$ cat config.mk
export PLATFORM = asap7
export DESIGN_NAME = bin_to_bcd_seq_flat
export DESIGN_NICKNAME = d
export VERILOG_FILES = /design/src/rtl/bin_to_bcd_seq_pkg.sv /design/src/rtl/bin_to_bcd_seq_if.sv /design/src/rtl/bin_to_bcd_seq_add3_digit.sv /design/src/rtl/bin_to_bcd_seq.sv /design/src/flat_wrapper.sv
export SDC_FILE = /design/constraint.sdc
export NUM_CORES = 1
export LEC_CHECK = 0
export ABC_AREA = 1
export BUFFER_PORTS_ARGS = -buffer_cell BUFx3_ASAP7_75t_R
export CAP_MARGIN = 25
export CORE_MARGIN = 1.2
export CORE_UTILIZATION = 58
export CORNER = WC
export CTS_CLUSTER_DIAMETER = 40
export DETAILED_ROUTE_END_ITERATION = 10
export PLACE_DENSITY_LB_ADDON = 0.08
export SYNTH_ARGS = -nofsm -noshare
export SYNTH_HDL_FRONTEND = slang
export SYNTH_SLANG_ARGS = --single-unit
$ cat constraint.sdc
# times in ps, capacitances in fF
create_clock -name clk -period 370 [get_ports clk]
set_clock_uncertainty 5 [all_clocks]
set_input_delay 55.5 -clock clk [delete_from_list [all_inputs] [get_ports clk]]
set_output_delay 55.5 -clock clk [all_outputs]
set_load 10 [all_outputs]
$ cat src/rtl/bin_to_bcd_seq_pkg.sv
// Shared definitions for the sequential binary-to-BCD converter.
//   - FSM state encoding (IDLE / SHIFT / DONE)
//   - cnt_width(): width of the bit counter, $clog2(BIN_W+1)
//   - max_value(): largest value representable in DIGITS BCD digits, 10^DIGITS-1
package bin_to_bcd_seq_pkg;

    localparam logic [1:0] ST_IDLE  = 2'd0;
    localparam logic [1:0] ST_SHIFT = 2'd1;
    localparam logic [1:0] ST_DONE  = 2'd2;

    function automatic int cnt_width(input int bin_w);
        return $clog2(bin_w + 1);
    endfunction

    // Valid for digits <= 19 so the result fits in 64 bits.
    function automatic logic [63:0] max_value(input int digits);
        logic [63:0] v;
        v = 64'd1;
        for (int i = 0; i < digits; i++) begin
            v = v * 64'd10;
        end
        return v - 64'd1;
    endfunction

endpackage

$ cat src/rtl/bin_to_bcd_seq_if.sv
// Conversion interface for bin_to_bcd_seq.
// Handshake: the requester raises start with bin valid; it is accepted on any
// rising edge where the converter is not busy (IDLE or DONE). busy stays high
// for BIN_W cycles, then done pulses for exactly one cycle with bcd/overflow
// already updated. start while busy is ignored; bcd/overflow hold between
// conversions.
// Signals:
//   start    request a conversion (master -> slave)
//   bin      unsigned binary input, BIN_W bits (master -> slave)
//   busy     conversion in progress (slave -> master)
//   done     one-cycle completion pulse (slave -> master)
//   bcd      packed BCD result, digit i at [4i+3:4i] (slave -> master)
//   overflow input exceeded 10^DIGITS-1, bcd saturated to all nines
//   state    FSM state, debug visibility only
interface bin_to_bcd_seq_if #(
    parameter int BIN_W  = 8,
    parameter int DIGITS = 3
);
    logic                  start;
    logic [BIN_W-1:0]      bin;
    logic                  busy;
    logic                  done;
    logic [4*DIGITS-1:0]   bcd;
    logic                  overflow;
    logic [1:0]            state;

    modport master (
        output start, bin,
        input  busy, done, bcd, overflow, state
    );

    modport slave (
        input  start, bin,
        output busy, done, bcd, overflow, state
    );
endinterface

$ cat src/rtl/bin_to_bcd_seq_add3_digit.sv
// Double-dabble correction for one BCD digit: adds 3 when the digit is >= 5,
// so that the following left shift carries correctly into the next digit.
// Ports:
//   digit  4-bit scratch digit before the shift
//   fixed  corrected digit
module bcd_add3_digit (
    input  logic [3:0] digit,
    output logic [3:0] fixed
);
    assign fixed = (digit >= 4'd5) ? (digit + 4'd3) : digit;
endmodule

$ cat src/rtl/bin_to_bcd_seq.sv
// Sequential binary-to-BCD converter (shift-and-add-3, one bit per clock).
// Feeds the per-digit BCD-to-7-segment decoders of the parking display.
// Ports:
//   clk    system clock, rising edge
//   reset  synchronous active-high reset
//   bus    bin_to_bcd_seq_if slave: start/bin in, busy/done/bcd/overflow/state out
module bin_to_bcd_seq
    import bin_to_bcd_seq_pkg::*;
#(
    parameter int BIN_W  = 8,
    parameter int DIGITS = 3
) (
    input  logic              clk,
    input  logic              reset,
    bin_to_bcd_seq_if.slave   bus
);
    localparam int          CW    = cnt_width(BIN_W);
    localparam int          SW    = 4 * DIGITS;
    localparam logic [63:0] MAX_V = max_value(DIGITS);

    logic [1:0]       state;
    logic [BIN_W-1:0] shreg;
    logic [SW-1:0]    scratch;
    logic [SW-1:0]    scratch_adj;
    logic [SW-1:0]    scratch_next;
    logic [CW-1:0]    cnt;
    logic             ovf_pend;
    logic [SW-1:0]    bcd_q;
    logic             ovf_q;

    // All digits are corrected in parallel on the pre-shift scratch value.
    for (genvar d = 0; d < DIGITS; d++) begin : g_digit
        bcd_add3_digit u_add3 (
            .digit (scratch[4*d +: 4]),
            .fixed (scratch_adj[4*d +: 4])
        );
    end

    // Carry out of the top digit is dropped; it can only occur on overflow,
    // which is handled by saturation instead.
    assign scratch_next = {scratch_adj[SW-2:0], shreg[BIN_W-1]};

    always_ff @(posedge clk) begin
        if (reset) begin
            state    <= ST_IDLE;
            shreg    <= '0;
            scratch  <= '0;
            cnt      <= '0;
            ovf_pend <= 1'b0;
            bcd_q    <= '0;
            ovf_q    <= 1'b0;
        end else begin
            case (state)
                ST_IDLE, ST_DONE: begin
                    // DONE accepts start too, giving back-to-back conversions.
                    if (bus.start) begin
                        shreg    <= bus.bin;
                        scratch  <= '0;
                        cnt      <= CW'(BIN_W);
                        ovf_pend <= (64'(bus.bin) > MAX_V);
                        state    <= ST_SHIFT;
                    end else begin
                        state    <= ST_IDLE;
                    end
                end
                ST_SHIFT: begin
                    scratch <= scratch_next;
                    shreg   <= shreg << 1;
                    cnt     <= cnt - CW'(1);
                    if (cnt == CW'(1)) begin
                        // Outputs are loaded on the edge entering DONE so they
                        // are already valid while done is high.
                        state <= ST_DONE;
                        bcd_q <= ovf_pend ? {DIGITS{4'h9}} : scratch_next;
                        ovf_q <= ovf_pend;
                    end
                end
                default: state <= ST_IDLE;
            endcase
        end
    end

    assign bus.busy     = (state == ST_SHIFT);
    assign bus.done     = (state == ST_DONE);
    assign bus.bcd      = bcd_q;
    assign bus.overflow = ovf_q;
    assign bus.state    = state;

endmodule

$ cat src/flat_wrapper.sv
// flat-port wrapper written by rule: the top's interface ports become plain ports
module bin_to_bcd_seq_flat import bin_to_bcd_seq_pkg::*;
#(
    parameter int BIN_W  = 8,
    parameter int DIGITS = 3
)
  (clk, reset, bus_start, bus_bin, bus_busy, bus_done, bus_bcd, bus_overflow, bus_state);
  bin_to_bcd_seq_if #(.BIN_W(BIN_W), .DIGITS(DIGITS)) bus_i ();
  input  logic clk;
  input  logic reset;
  input wire logic [$bits(bus_i.start)-1:0] bus_start;
  input wire logic [$bits(bus_i.bin)-1:0] bus_bin;
  output wire logic [$bits(bus_i.busy)-1:0] bus_busy;
  output wire logic [$bits(bus_i.done)-1:0] bus_done;
  output wire logic [$bits(bus_i.bcd)-1:0] bus_bcd;
  output wire logic [$bits(bus_i.overflow)-1:0] bus_overflow;
  output wire logic [$bits(bus_i.state)-1:0] bus_state;
  assign bus_i.start = bus_start;
  assign bus_i.bin = bus_bin;
  assign bus_busy = bus_i.busy;
  assign bus_done = bus_i.done;
  assign bus_bcd = bus_i.bcd;
  assign bus_overflow = bus_i.overflow;
  assign bus_state = bus_i.state;
  bin_to_bcd_seq #(.BIN_W(BIN_W), .DIGITS(DIGITS)) u_core (.clk(clk), .reset(reset), .bus(bus_i));
endmodule
==> results of run 1 <==
worst register-to-register path, stage by stage (launching register included):
cell and delay, ps:
DFFHQNx1 105, INVx4 21, NOR2x2 22, BUFx6f 35, BUFx6f 28, NAND3x2 29, BUFx12f 41, NOR2x1 35
NOR2x2 17
path summary, 6_finish.rpt:
kind | start | slack, ps | endpoint | cells after the start
hold reg to reg | u_core.shreg[5]$_SDFFE_PP0P_ | 88 | u_core.shreg[6]$_SDFFE_PP0P_ | 3
setup / recovery | u_core.bus.state[1]$_SDFFE_PP0P_ | 11 | u_core.bus.bcd[4]$_SDFFE_PP0P_ | 8
hold / removal | bus_bin[1] | 20 | u_core.shreg[1]$_SDFFE_PP0P_ | 4
setup reg to reg | u_core.bus.state[1]$_SDFFE_PP0P_ | 11 | u_core.bus.bcd[4]$_SDFFE_PP0P_ | 8
kinds of logic (layout without fill, tap and decap cells):
kind of cell	after synthesis	after routing	share of synthesized area [%]
buffers and inverters	56	105	10.86
XOR/XNOR	5	5	2.574
AND/OR/NAND/NOR	70	70	23.30
flip-flops	38	38	35.56
other	1	1	0.1404
AO/OA/AOI/OAI	75	75	27.56
sequential cells by signal (all words and copies together), names as in the netlist:
name and cells:
u_core.bus.bcd 12, u_core.bus.state 2, u_core.cnt 4, u_core.scratch 12, u_core.shreg 8
area by class of cell:
cell class / instances / area (um^2) / area share (%)
Multi-Input combinational cell: 150 / 16.71 / 44.82
Sequential cell: 38 / 11.08 / 29.72
Timing Repair Buffer: 58 / 5.584 / 14.98
Inverter: 41 / 1.866 / 5.006
Tap cell: 52 / 1.516 / 4.067
Clock buffer: 6 / 0.4811 / 1.291
Tie cell: 1 / 0.04374 / 0.1173
what timing repair did:
action | in CTS | in global routing
endpoints found under the setup margin | 1 | 18
setup buffers | 3 | 6
hold buffers | 7 | 1
gates resized for setup | 5 | 8
gates cloned | 1 | 0
endpoints found under the hold margin | 7 | 5
pin swaps | 0 | 0
placed cells by master (no fill, tap or decap):
master | synthesis | layout
BUFx6f | 0 | 5
TIELOx1 | 1 | 1
AND2x2 | 4 | 4
NAND3x1 | 2 | 2
BUFx3 | 4 | 27
BUFx2 | 9 | 27
AOI21x1 | 38 | 38
INVx3 | 0 | 1
DFFHQNx1 | 38 | 38
AOI22x1 | 8 | 8
NOR2x1 | 17 | 16
NAND2x1 | 30 | 30
BUFx12f | 2 | 3
OA21x2 | 9 | 9
AO21x1 | 9 | 9
OR2x2 | 1 | 1
BUFx4 | 0 | 1
BUFx4f | 0 | 1
INVx4 | 1 | 1
XOR2x2 | 5 | 5
AND3x1 | 1 | 1
OAI21x1 | 11 | 11
OR3x1 | 2 | 2
NOR3x1 | 6 | 6
INVx1 | 39 | 39
NAND3x2 | 1 | 1
NOR2x2 | 6 | 7
where the power goes:
group | internal [mW] | leakage [nW] | total, mW | switching (mW)
logic | 0.0197 | 416 | 0.0487 | 0.0286
registers | 0.100 | 98.5 | 0.103 | 0.00202
clock network | 0.0147 | 6.60 | 0.0435 | 0.0288
total | 0.135 | 521 | 0.195 | 0.0594
through the flow:
step           hold WS, ps  TNS (ps)  instances  area, um^2
6_report             19.98         0        346       37.28
4_1_cts              2.393         0        339       36.38
5_1_grt              11.64   -0.6002        346       37.28
3_5_place_dp         86.06         0        322       34.69
3_3_place_gp         85.25         0        322       34.69
2_1_floorplan        60.08         0        245       31.16
per-layer routing:
metal  vias up  GRT usage, %
M1         868             -
M2        1121         14.90
M3          81         13.58
M4          17         2.682
M5           0         2.262
M6           0             0
M7           -             0
==> summary.txt, run 1 <==
Detailed routing
  – Drt pass-1 iters: 2
  – Routed M2 length: 211 um
  – DRC errors left: 0
  – M3 WL: 249 um
  – DR top layer: M5
  – Initial DRC count: 62
  – WL per Instance: ~1.5 um
  – Via count: 2087
  – Via-to-Cell Ratio: 6.032
  – Antenna violation net count after detailed routing: 0
  – Drt total wl: 511 um
  – Detail Route M4 WL: 34 um

Cells and area
  – Layout Utilization: roughly 73%
  – Fraction of layout cells with a size suffix above 1: 31.63%
  – FILL cells: 267
  – Antenna Cells: 0
  – Layout Nets: 306
  – Syn-to-layout area delta: 19.66%

Clocking
  – H-tree depth: 2
  – Clk buf depth: 2
  – Clock transition at path regs: 52 ps
  – Clock root cell: BUFx2
  – Number of buffers created by CTS: 5
  – CTS tree: done
  – Num Clock Sinks: 38
  – Worst-skew pair later-pin latency: about 77 ps

Die
  – Die width: ~10 um
  – Core area: 50.80 um^2
  – Vert. Die Dim: between 9 and 10 um
  – Die Area: about 95 um^2
  – Starting Density: 61.34%
  – Row count: 26
  – Top Ports: 28

Global routing
  – GRT Util Overall: under 10%
  – Largest net degree at the start of global routing: 22
  – Global-route wire length before repair: approximately 860 um
  – Vias in the first global route: 1972
  – GRT overflow: 0

Synthesis
  – Top FF cell, synth: DFFHQNx1
  – Sequential area share after synthesis: 35.56%
  – Cell count after synthesis: between 200 and 250
  – Avg Synthesized Cell Area: approximately 0.13 um^2
  – Async SR Flop Fraction: 0%
  – Synth area leaders: DFFHQNx1, AOI21x1, NAND2x1, INVx1, NOR2x1
  – Net Count, Synth: 256
  – Synth top area share: 35.56%
  – Top cells by count, synth: INVx1, AOI21x1, DFFHQNx1
  – Most numerous cell in the Yosys netlist: INVx1
  – Post-synth design cell area: approximately 31 um^2
  – Register bit count reported by yosys: 38
  – Synth area leader: DFFHQNx1
  – Synth cell types: 24
  – Synth warn: 1

STA
  – Crit share post-route: 97.03%
  – Fin crit period: 359.0 ps
  – # setup viols final: 0
  – Max Clk Rate: 2785 MHz
  – RSZ-0062 raised after global routing: true
  – Slew headroom: 57.17%
  – Worst-Margin Slew: 137.1 ps
  – Slack of the critical path: 10.98 ps
  – Final max-slew violation count: 0
  – Final hold vios: 0

Setup path
  – Crit. End Element: register
  – Crit path kind: reg2reg
  – Worst EP required: 422 ps
  – Top delay family on crit path: buffers and inverters
  – Max incr delay on CP: 105 ps
  – Setup crit start kind: register
  – Critical Path AT: 411 ps
  – Crit-path slowest cell: DFFHQNx1
  – Crit path max fanout: 16
  – Crit path buf inv count: 4
  – Crit path cell chain: INVx4, NOR2x2, BUFx6f, BUFx6f, NAND3x2, BUFx12f, NOR2x1, NOR2x2

Outcome
  – Status: complete, no violations

Place
  – Worst slack, placed: 24.88 ps
  – GPL Wtd Cong: 0.5539
  – Post-DP HPWL: about 360 um
  – Number of buffers added on ports: 26

Power and ir drop
  – PnR Total Power: about 0.2 mW
  – P_leak: 520.9 nW
  – Pwr dens: between 5000 and 6000 mW/mm^2
  – VDD IR max: 1.522 mV

Job
  – Max Cap Viol: 0

Hold path
  – HP Class: in2reg
Note: power is estimated with default switching activity, not from simulation.
==> inputs of run 2 (changes only) <==
Settings changed: CORE_UTILIZATION 58 to 44.
==> summary.txt, run 2 (synthesized netlist as in run 1, its figures left out) <==
Detailed routing
  – DRC errors left: 0 (unchanged)
  – Via-to-Cell Ratio: 5.758 (-4.5%)
  – Antenna violation net count after detailed routing: 0 (unchanged)
  – Drt total wl: 510 um (-0.20%)
  – Drt pass-1 iters: 3 (+1)
  – Via count: 2050 (-1.8%)
  – Initial DRC count: 52 (-16%)
  – WL per Instance: 1.433 um (-3.0%)

STA
  – Worst-Margin Slew: 133.4 ps (-3.678 ps)
  – Crit share post-route: 95.58% (-1.4 points)
  – Slack of the critical path: 16.34 ps (+5.355 ps)
  – RSZ-0062 raised after global routing: false
  – # setup viols final: 0 (unchanged)
  – Slew headroom: 58.32% (+1.1 points)
  – Max Clk Rate: 2828 MHz (+1.5%)
  – Total negative setup slack: 0 ps (unchanged)
  – Final max-slew violation count: 0 (unchanged)
  – Final hold vios: 0 (unchanged)
  – Fin crit period: 353.7 ps (-5.355 ps)

Cells and area
  – Syn-to-layout area delta: 20.22%
  – Layout Utilization: 55.25% (-18 points)
  – Most common cell after layout, fill and taps aside: INVx1
  – Commonest non-fill, non-tap cells in the layout: INVx1, AOI21x1, DFFHQNx1
  – Final std cells w/o fill: 356 (+2.9%)
  – Layout Nets: 306 (unchanged)
  – FILL cells: 376 (+41%)
  – Fraction of layout cells with a size suffix above 1: 31.76% (+0.12 points)
  – Antenna Cells: 0 (unchanged)

Power and ir drop
  – Seq pwr share: 50.0% (-2.7 points)
  – Cell-internal power: 0.1440 mW (+6.8%)
  – VDD IR max: 1.498 mV (-1.5%)
  – Clock share of power: 27.4% (+5.1 points)
  – Pwr dens: 5472 mW/mm^2 (+4.8%)
  – Comb power frac: 22.6% (-2.4 points)
  – Switching Power: 0.06049 mW (+1.8%)
  – P_leak: 515.8 nW (-0.98%)
  – Sw Share: 29.51% (-0.99 points)

Hold path
  – HP Class: in2reg

Clocking
  – Worst-skew pair later-pin latency: 78 ps (about the same)
  – H-tree depth: 2 (unchanged)
  – CTS tree: done
  – Number of buffers created by CTS: 5 (unchanged)
  – Clk buf depth: 2 (unchanged)
  – Num Clock Sinks: 38 (unchanged)
  – Clock transition at path regs: 56 ps (+4 ps)
  – Clock root cell: BUFx2

Setup path
  – Setup crit start kind: register
  – Critical Path AT: 408 ps (-3 ps)
  – Crit path kind: reg2reg
  – Crit. End Element: register
  – Worst EP required: 425 ps (+3 ps)
  – Crit path max fanout: 9 (-7)

Place
  – Post-DP HPWL: 369.2 um (+2.1%)
  – GPL Wtd Cong: 0.5585 (+0.83%)
  – Worst slack, placed: 21.94 ps (-2.935 ps)
  – Number of buffers added on ports: 26 (unchanged)
  – Post-placement cell count: 330 (+2.5%)

Global routing
  – GRT Util Overall: 5.739% (-1.2 points)
  – GRT overflow: 0 (unchanged)
  – Global-route wire length before repair: 844 um (-2.3%)
  – Vias in the first global route: 1961 (-0.56%)
  – Largest net degree at the start of global routing: 20 (-9.1%)

Die
  – Row count: 30 (+15%)
  – Die width: 10.82 um (+11%)
  – Starting Density: 45.96% (-15 points)
  – Top Ports: 28 (unchanged)
  – Die Area: 117.0 um^2 (+24%)
  – Vert. Die Dim: 10.82 um (+11%)
  – Core area: 67.80 um^2 (+33%)

Outcome
  – Status: complete, no violations

Job
  – Max Cap Viol: 0 (unchanged)
run 2: worst max-delay path, cell delays in order (launching register included):
cell	delay, ps
DFFHQNx1	91
BUFx2	42
AND2x2	48
NOR2x1	32
BUFx3	50
AND2x2	38
OA21x2	29
run 2: final timing paths:
| path | start | to | depth (start not counted) | slack (ps) |
|---|---|---|---|---|
| setup / recovery | u_core.bus.state[0]$_SDFFE_PP0P_ | u_core.cnt[1]$_SDFFE_PP0P_ | 6 | 16 |
| hold / removal | reset | u_core.scratch[11]$_SDFFE_PP0P_ | 2 | 12 |
| setup reg to reg | u_core.bus.state[0]$_SDFFE_PP0P_ | u_core.cnt[1]$_SDFFE_PP0P_ | 6 | 16 |
| hold reg to reg | u_core.shreg[6]$_SDFFE_PP0P_ | u_core.shreg[7]$_SDFFE_PP0P_ | 3 | 90 |
run 2: layout make-up:
class                   count  area [um^2]  area share, %
multi-input cells         150        16.65          44.45
flip-flops and latches     38        11.08          29.58
repair buffers             58        5.322          14.21
inverters                  41        1.852          4.944
well taps                  60        1.750          4.671
clock buffers               8       0.7582          2.024
tie cells                   1      0.04374         0.1168
run 2: what timing repair did:
action	in CTS	in global routing
setup buffers	2	8
hold endpoints to repair	7	0
resized for setup	6	1
endpoints found under the setup margin	1	11
pin swaps	0	1
gates cloned	1	0
hold buffers	7	0
run 2: power by group through the flow:
stage	sequential, mW	combinational (mW)	clock, mW
after floorplan	0.107	0.0344	0
after global placement	0.107	0.0405	0
after detailed placement	0.107	0.0405	0
after CTS	0.103	0.0444	0.0575
after global routing	0.103	0.0488	0.0601
final	0.102	0.0464	0.0561
run 2: layer usage:
metal	global-route usage, %	share of wire (%)	up-vias	wire length (um)
M4	2.232	6.7	19	34
M1	-	-	870	-
M7	0	0	-	0
M6	0	0	0	0
M2	13.21	45	1103	228
M5	2.021	3.9	0	20
M3	10.59	45	58	227
run 2: per-stage QoR:
stage	area, um^2	power (mW)	hold slack [ps]
2_1_floorplan	31.16	0.1413	60.08
3_3_place_gp	34.83	0.1473	85.44
3_5_place_dp	34.83	0.1474	85.78
4_1_cts	36.64	0.2044	12.93
5_1_grt	37.46	0.2116	11.54
6_report	37.46	0.2050	11.96
==> inputs of run 3 (changes only) <==
Settings changed: BUFFER_PORTS_ARGS -buffer_cell BUFx3_ASAP7_75t_R to unset, DONT_BUFFER_PORTS set to 1, GPL_ROUTABILITY_DRIVEN set to 1.
==> summary.txt, run 3 (synthesized netlist as in run 1, its figures left out) <==
Outcome
  – Status: complete, no violations

Cells and area
  – Most common cell after layout, fill and taps aside: INVx1
  – Antenna Cells: 0 (unchanged)
  – Commonest non-fill, non-tap cells in the layout: INVx1, AOI21x1, DFFHQNx1
  – Fin area: 35.33 um^2 (-5.7%)
  – Fraction of layout cells with a size suffix above 1: 26.55% (-5.2 points)
  – Syn-to-layout area delta: 13.38%
  – Final std cells w/o fill: 335 (-5.9%)
  – Layout Nets: 285 (-6.9%)

Place
  – Post-DP HPWL: 352.1 um (-4.6%)
  – Dpl cell area: 32.78 um^2 (-5.9%)
  – Post-placement cell count: 308 (-6.7%)
  – GPL Wtd Cong: 0.5575 (-0.18%)
  – Worst slack, placed: 2.656 ps (-19.29 ps)
  – Number of buffers added on ports: 0 (-100%)

Detailed routing
  – WL per Instance: 1.513 um (+5.6%)
  – Drt total wl: 507 um (-0.59%)
  – Antenna violation net count after detailed routing: 0 (unchanged)
  – Drt pass-1 iters: 2 (-1)
  – DRC errors left: 0 (unchanged)
  – Via-to-Cell Ratio: 5.946 (+3.3%)
  – Via count: 1992 (-2.8%)
  – Initial DRC count: 31 (-40%)

Power and ir drop
  – VDD IR max: 1.558 mV (+3.9%)
  – P_leak: 457.1 nW (-11%)
  – Pwr dens: 5660 mW/mm^2 (+3.4%)

STA
  – Slew headroom: 50.61% (-7.7 points)
  – RSZ-0062 raised after global routing: false
  – Slack of the critical path: 18.51 ps (+2.175 ps)
  – Max Clk Rate: 2845 MHz (+0.62%)
  – Final max-slew violation count: 0 (unchanged)
  – Final hold vios: 0 (unchanged)
  – Crit share post-route: 95.00% (-0.59 points)
  – Fin crit period: 351.5 ps (-2.175 ps)
  – Worst-Margin Slew: 158.1 ps (+24.68 ps)
  – Total negative setup slack: 0 ps (unchanged)
  – Final Hold Slack: 11.30 ps (-0.6633 ps)
  – # setup viols final: 0 (unchanged)

Hold path
  – HP Class: in2reg
  – Hold depth: 2 (unchanged)
  – Worst hold start: reset
  – Hold EP: u_core.scratch[9]$_SDFFE_PP0P_

Setup path
  – Worst EP required: 310 ps (-115 ps)
  – Crit-path slowest cell: DFFHQNx1
  – Crit path kind: reg2out
  – Critical Path AT: 291 ps (-117 ps)
  – Max incr delay on CP: 106 ps (+15 ps)
  – Worst r2r src: u_core.bus.state[0]$_SDFFE_PP0P_
  – Crit. End Element: output port
  – R2R cell count: 5 (-1)
  – Setup slack, reg-to-reg: 22 ps (+5 ps)
  – Crit path cell chain: BUFx2, NOR2x1, BUFx6f
  – Reg-to-Reg End: u_core.shreg[5]$_SDFFE_PP0P_
  – Crit path max fanout: 2 (-7)
  – Setup crit start kind: register

Die
  – Vert. Die Dim: 10.82 um (unchanged)
  – Top Ports: 28 (unchanged)
  – Core area: 67.80 um^2 (unchanged)
  – Die width: 10.82 um (unchanged)
  – Row count: 30 (unchanged)
  – Die Area: 117.0 um^2 (unchanged)
  – Starting Density: 45.96% (unchanged)

Clocking
  – CTS tree: done
  – Clock transition at path regs: 54 ps (about the same)
  – Num Clock Sinks: 38 (unchanged)
  – H-tree depth: 2 (unchanged)
  – Clk buf depth: 2 (unchanged)
  – Clock root cell: BUFx2
  – Number of buffers created by CTS: 5 (unchanged)
  – Worst-skew pair later-pin latency: 79 ps (about the same)

Global routing
  – GRT overflow: 0 (unchanged)
  – Global-route wire length before repair: 849 um (+0.59%)
  – Vias in the first global route: 1905 (-2.9%)
  – Largest net degree at the start of global routing: 35 (+75%)
  – GRT Util Overall: 5.743% (about the same)

Job
  – Max Cap Viol: 0 (unchanged)
[run 3: stage by stage]
stage | utilization, % | power [mW]
after floorplan | - | 0.1413
after global placement | 48.34 | 0.1412
after detailed placement | 48.34 | 0.1413
after CTS | 51.74 | 0.2009
after global routing | 52.11 | 0.2067
final | 52.11 | 0.1999
[run 3: what timing repair did]
action / 4_1_cts / 5_1_grt
endpoints found under the setup margin: 6 / 2
setup buffers: 3 / 1
hold buffers: 15 / 0
pin swaps: 1 / 1
hold endpoints to repair: 36 / 0
[run 3: layout make-up]
cell class / count / area, um^2
multi-input cells: 150 / 16.65
fillers: 393 / 32.47
repair buffers: 37 / 3.193
tie cells: 1 / 0.04374
well taps: 60 / 1.750
clock buffers: 8 / 0.7582
inverters: 41 / 1.852
flip-flops and latches: 38 / 11.08
[run 3: routing by layer]
metal	wire, um	track usage, %	vias up
M7	0	0	-
M6	0	0	0
M5	21	1.985	0
M4	38	2.268	19
M3	227	10.32	63
M2	220	13.53	1082
M1	-	-	828
[run 3: report_power, final]
| group | total (mW) | switching (mW) | internal (mW) | leakage, nW |
|---|---|---|---|---|
| clock | 0.0566 | 0.0311 | 0.0255 | 11.8 |
| sequential | 0.103 | 0.00245 | 0.100 | 98.5 |
| combinational | 0.0403 | 0.0265 | 0.0135 | 347 |
[run 3: worst max path at each step]
stage | cells past startpoint | start | end
after floorplan | 7 | u_core.bus.state[1]$_SDFFE_PP0P_ | u_core.bus.bcd[7]$_SDFFE_PP0P_
after detailed placement | 5 | u_core.cnt[2]$_SDFFE_PP0P_ | u_core.bus.bcd[8]$_SDFFE_PP0P_
after global placement | 5 | u_core.cnt[2]$_SDFFE_PP0P_ | u_core.bus.bcd[7]$_SDFFE_PP0P_
final | 3 | u_core.bus.state[1]$_SDFFE_PP0P_ | bus_done
after global routing | 3 | u_core.bus.state[1]$_SDFFE_PP0P_ | bus_done
after CTS | 2 | u_core.bus.state[0]$_SDFFE_PP0P_ | bus_busy
[run 3: critical path: cells and delay by family (launching register included)]
kind	cells	cell delay (ps)
buf+inv	2	83
simple gates	1	21
flops	1	106
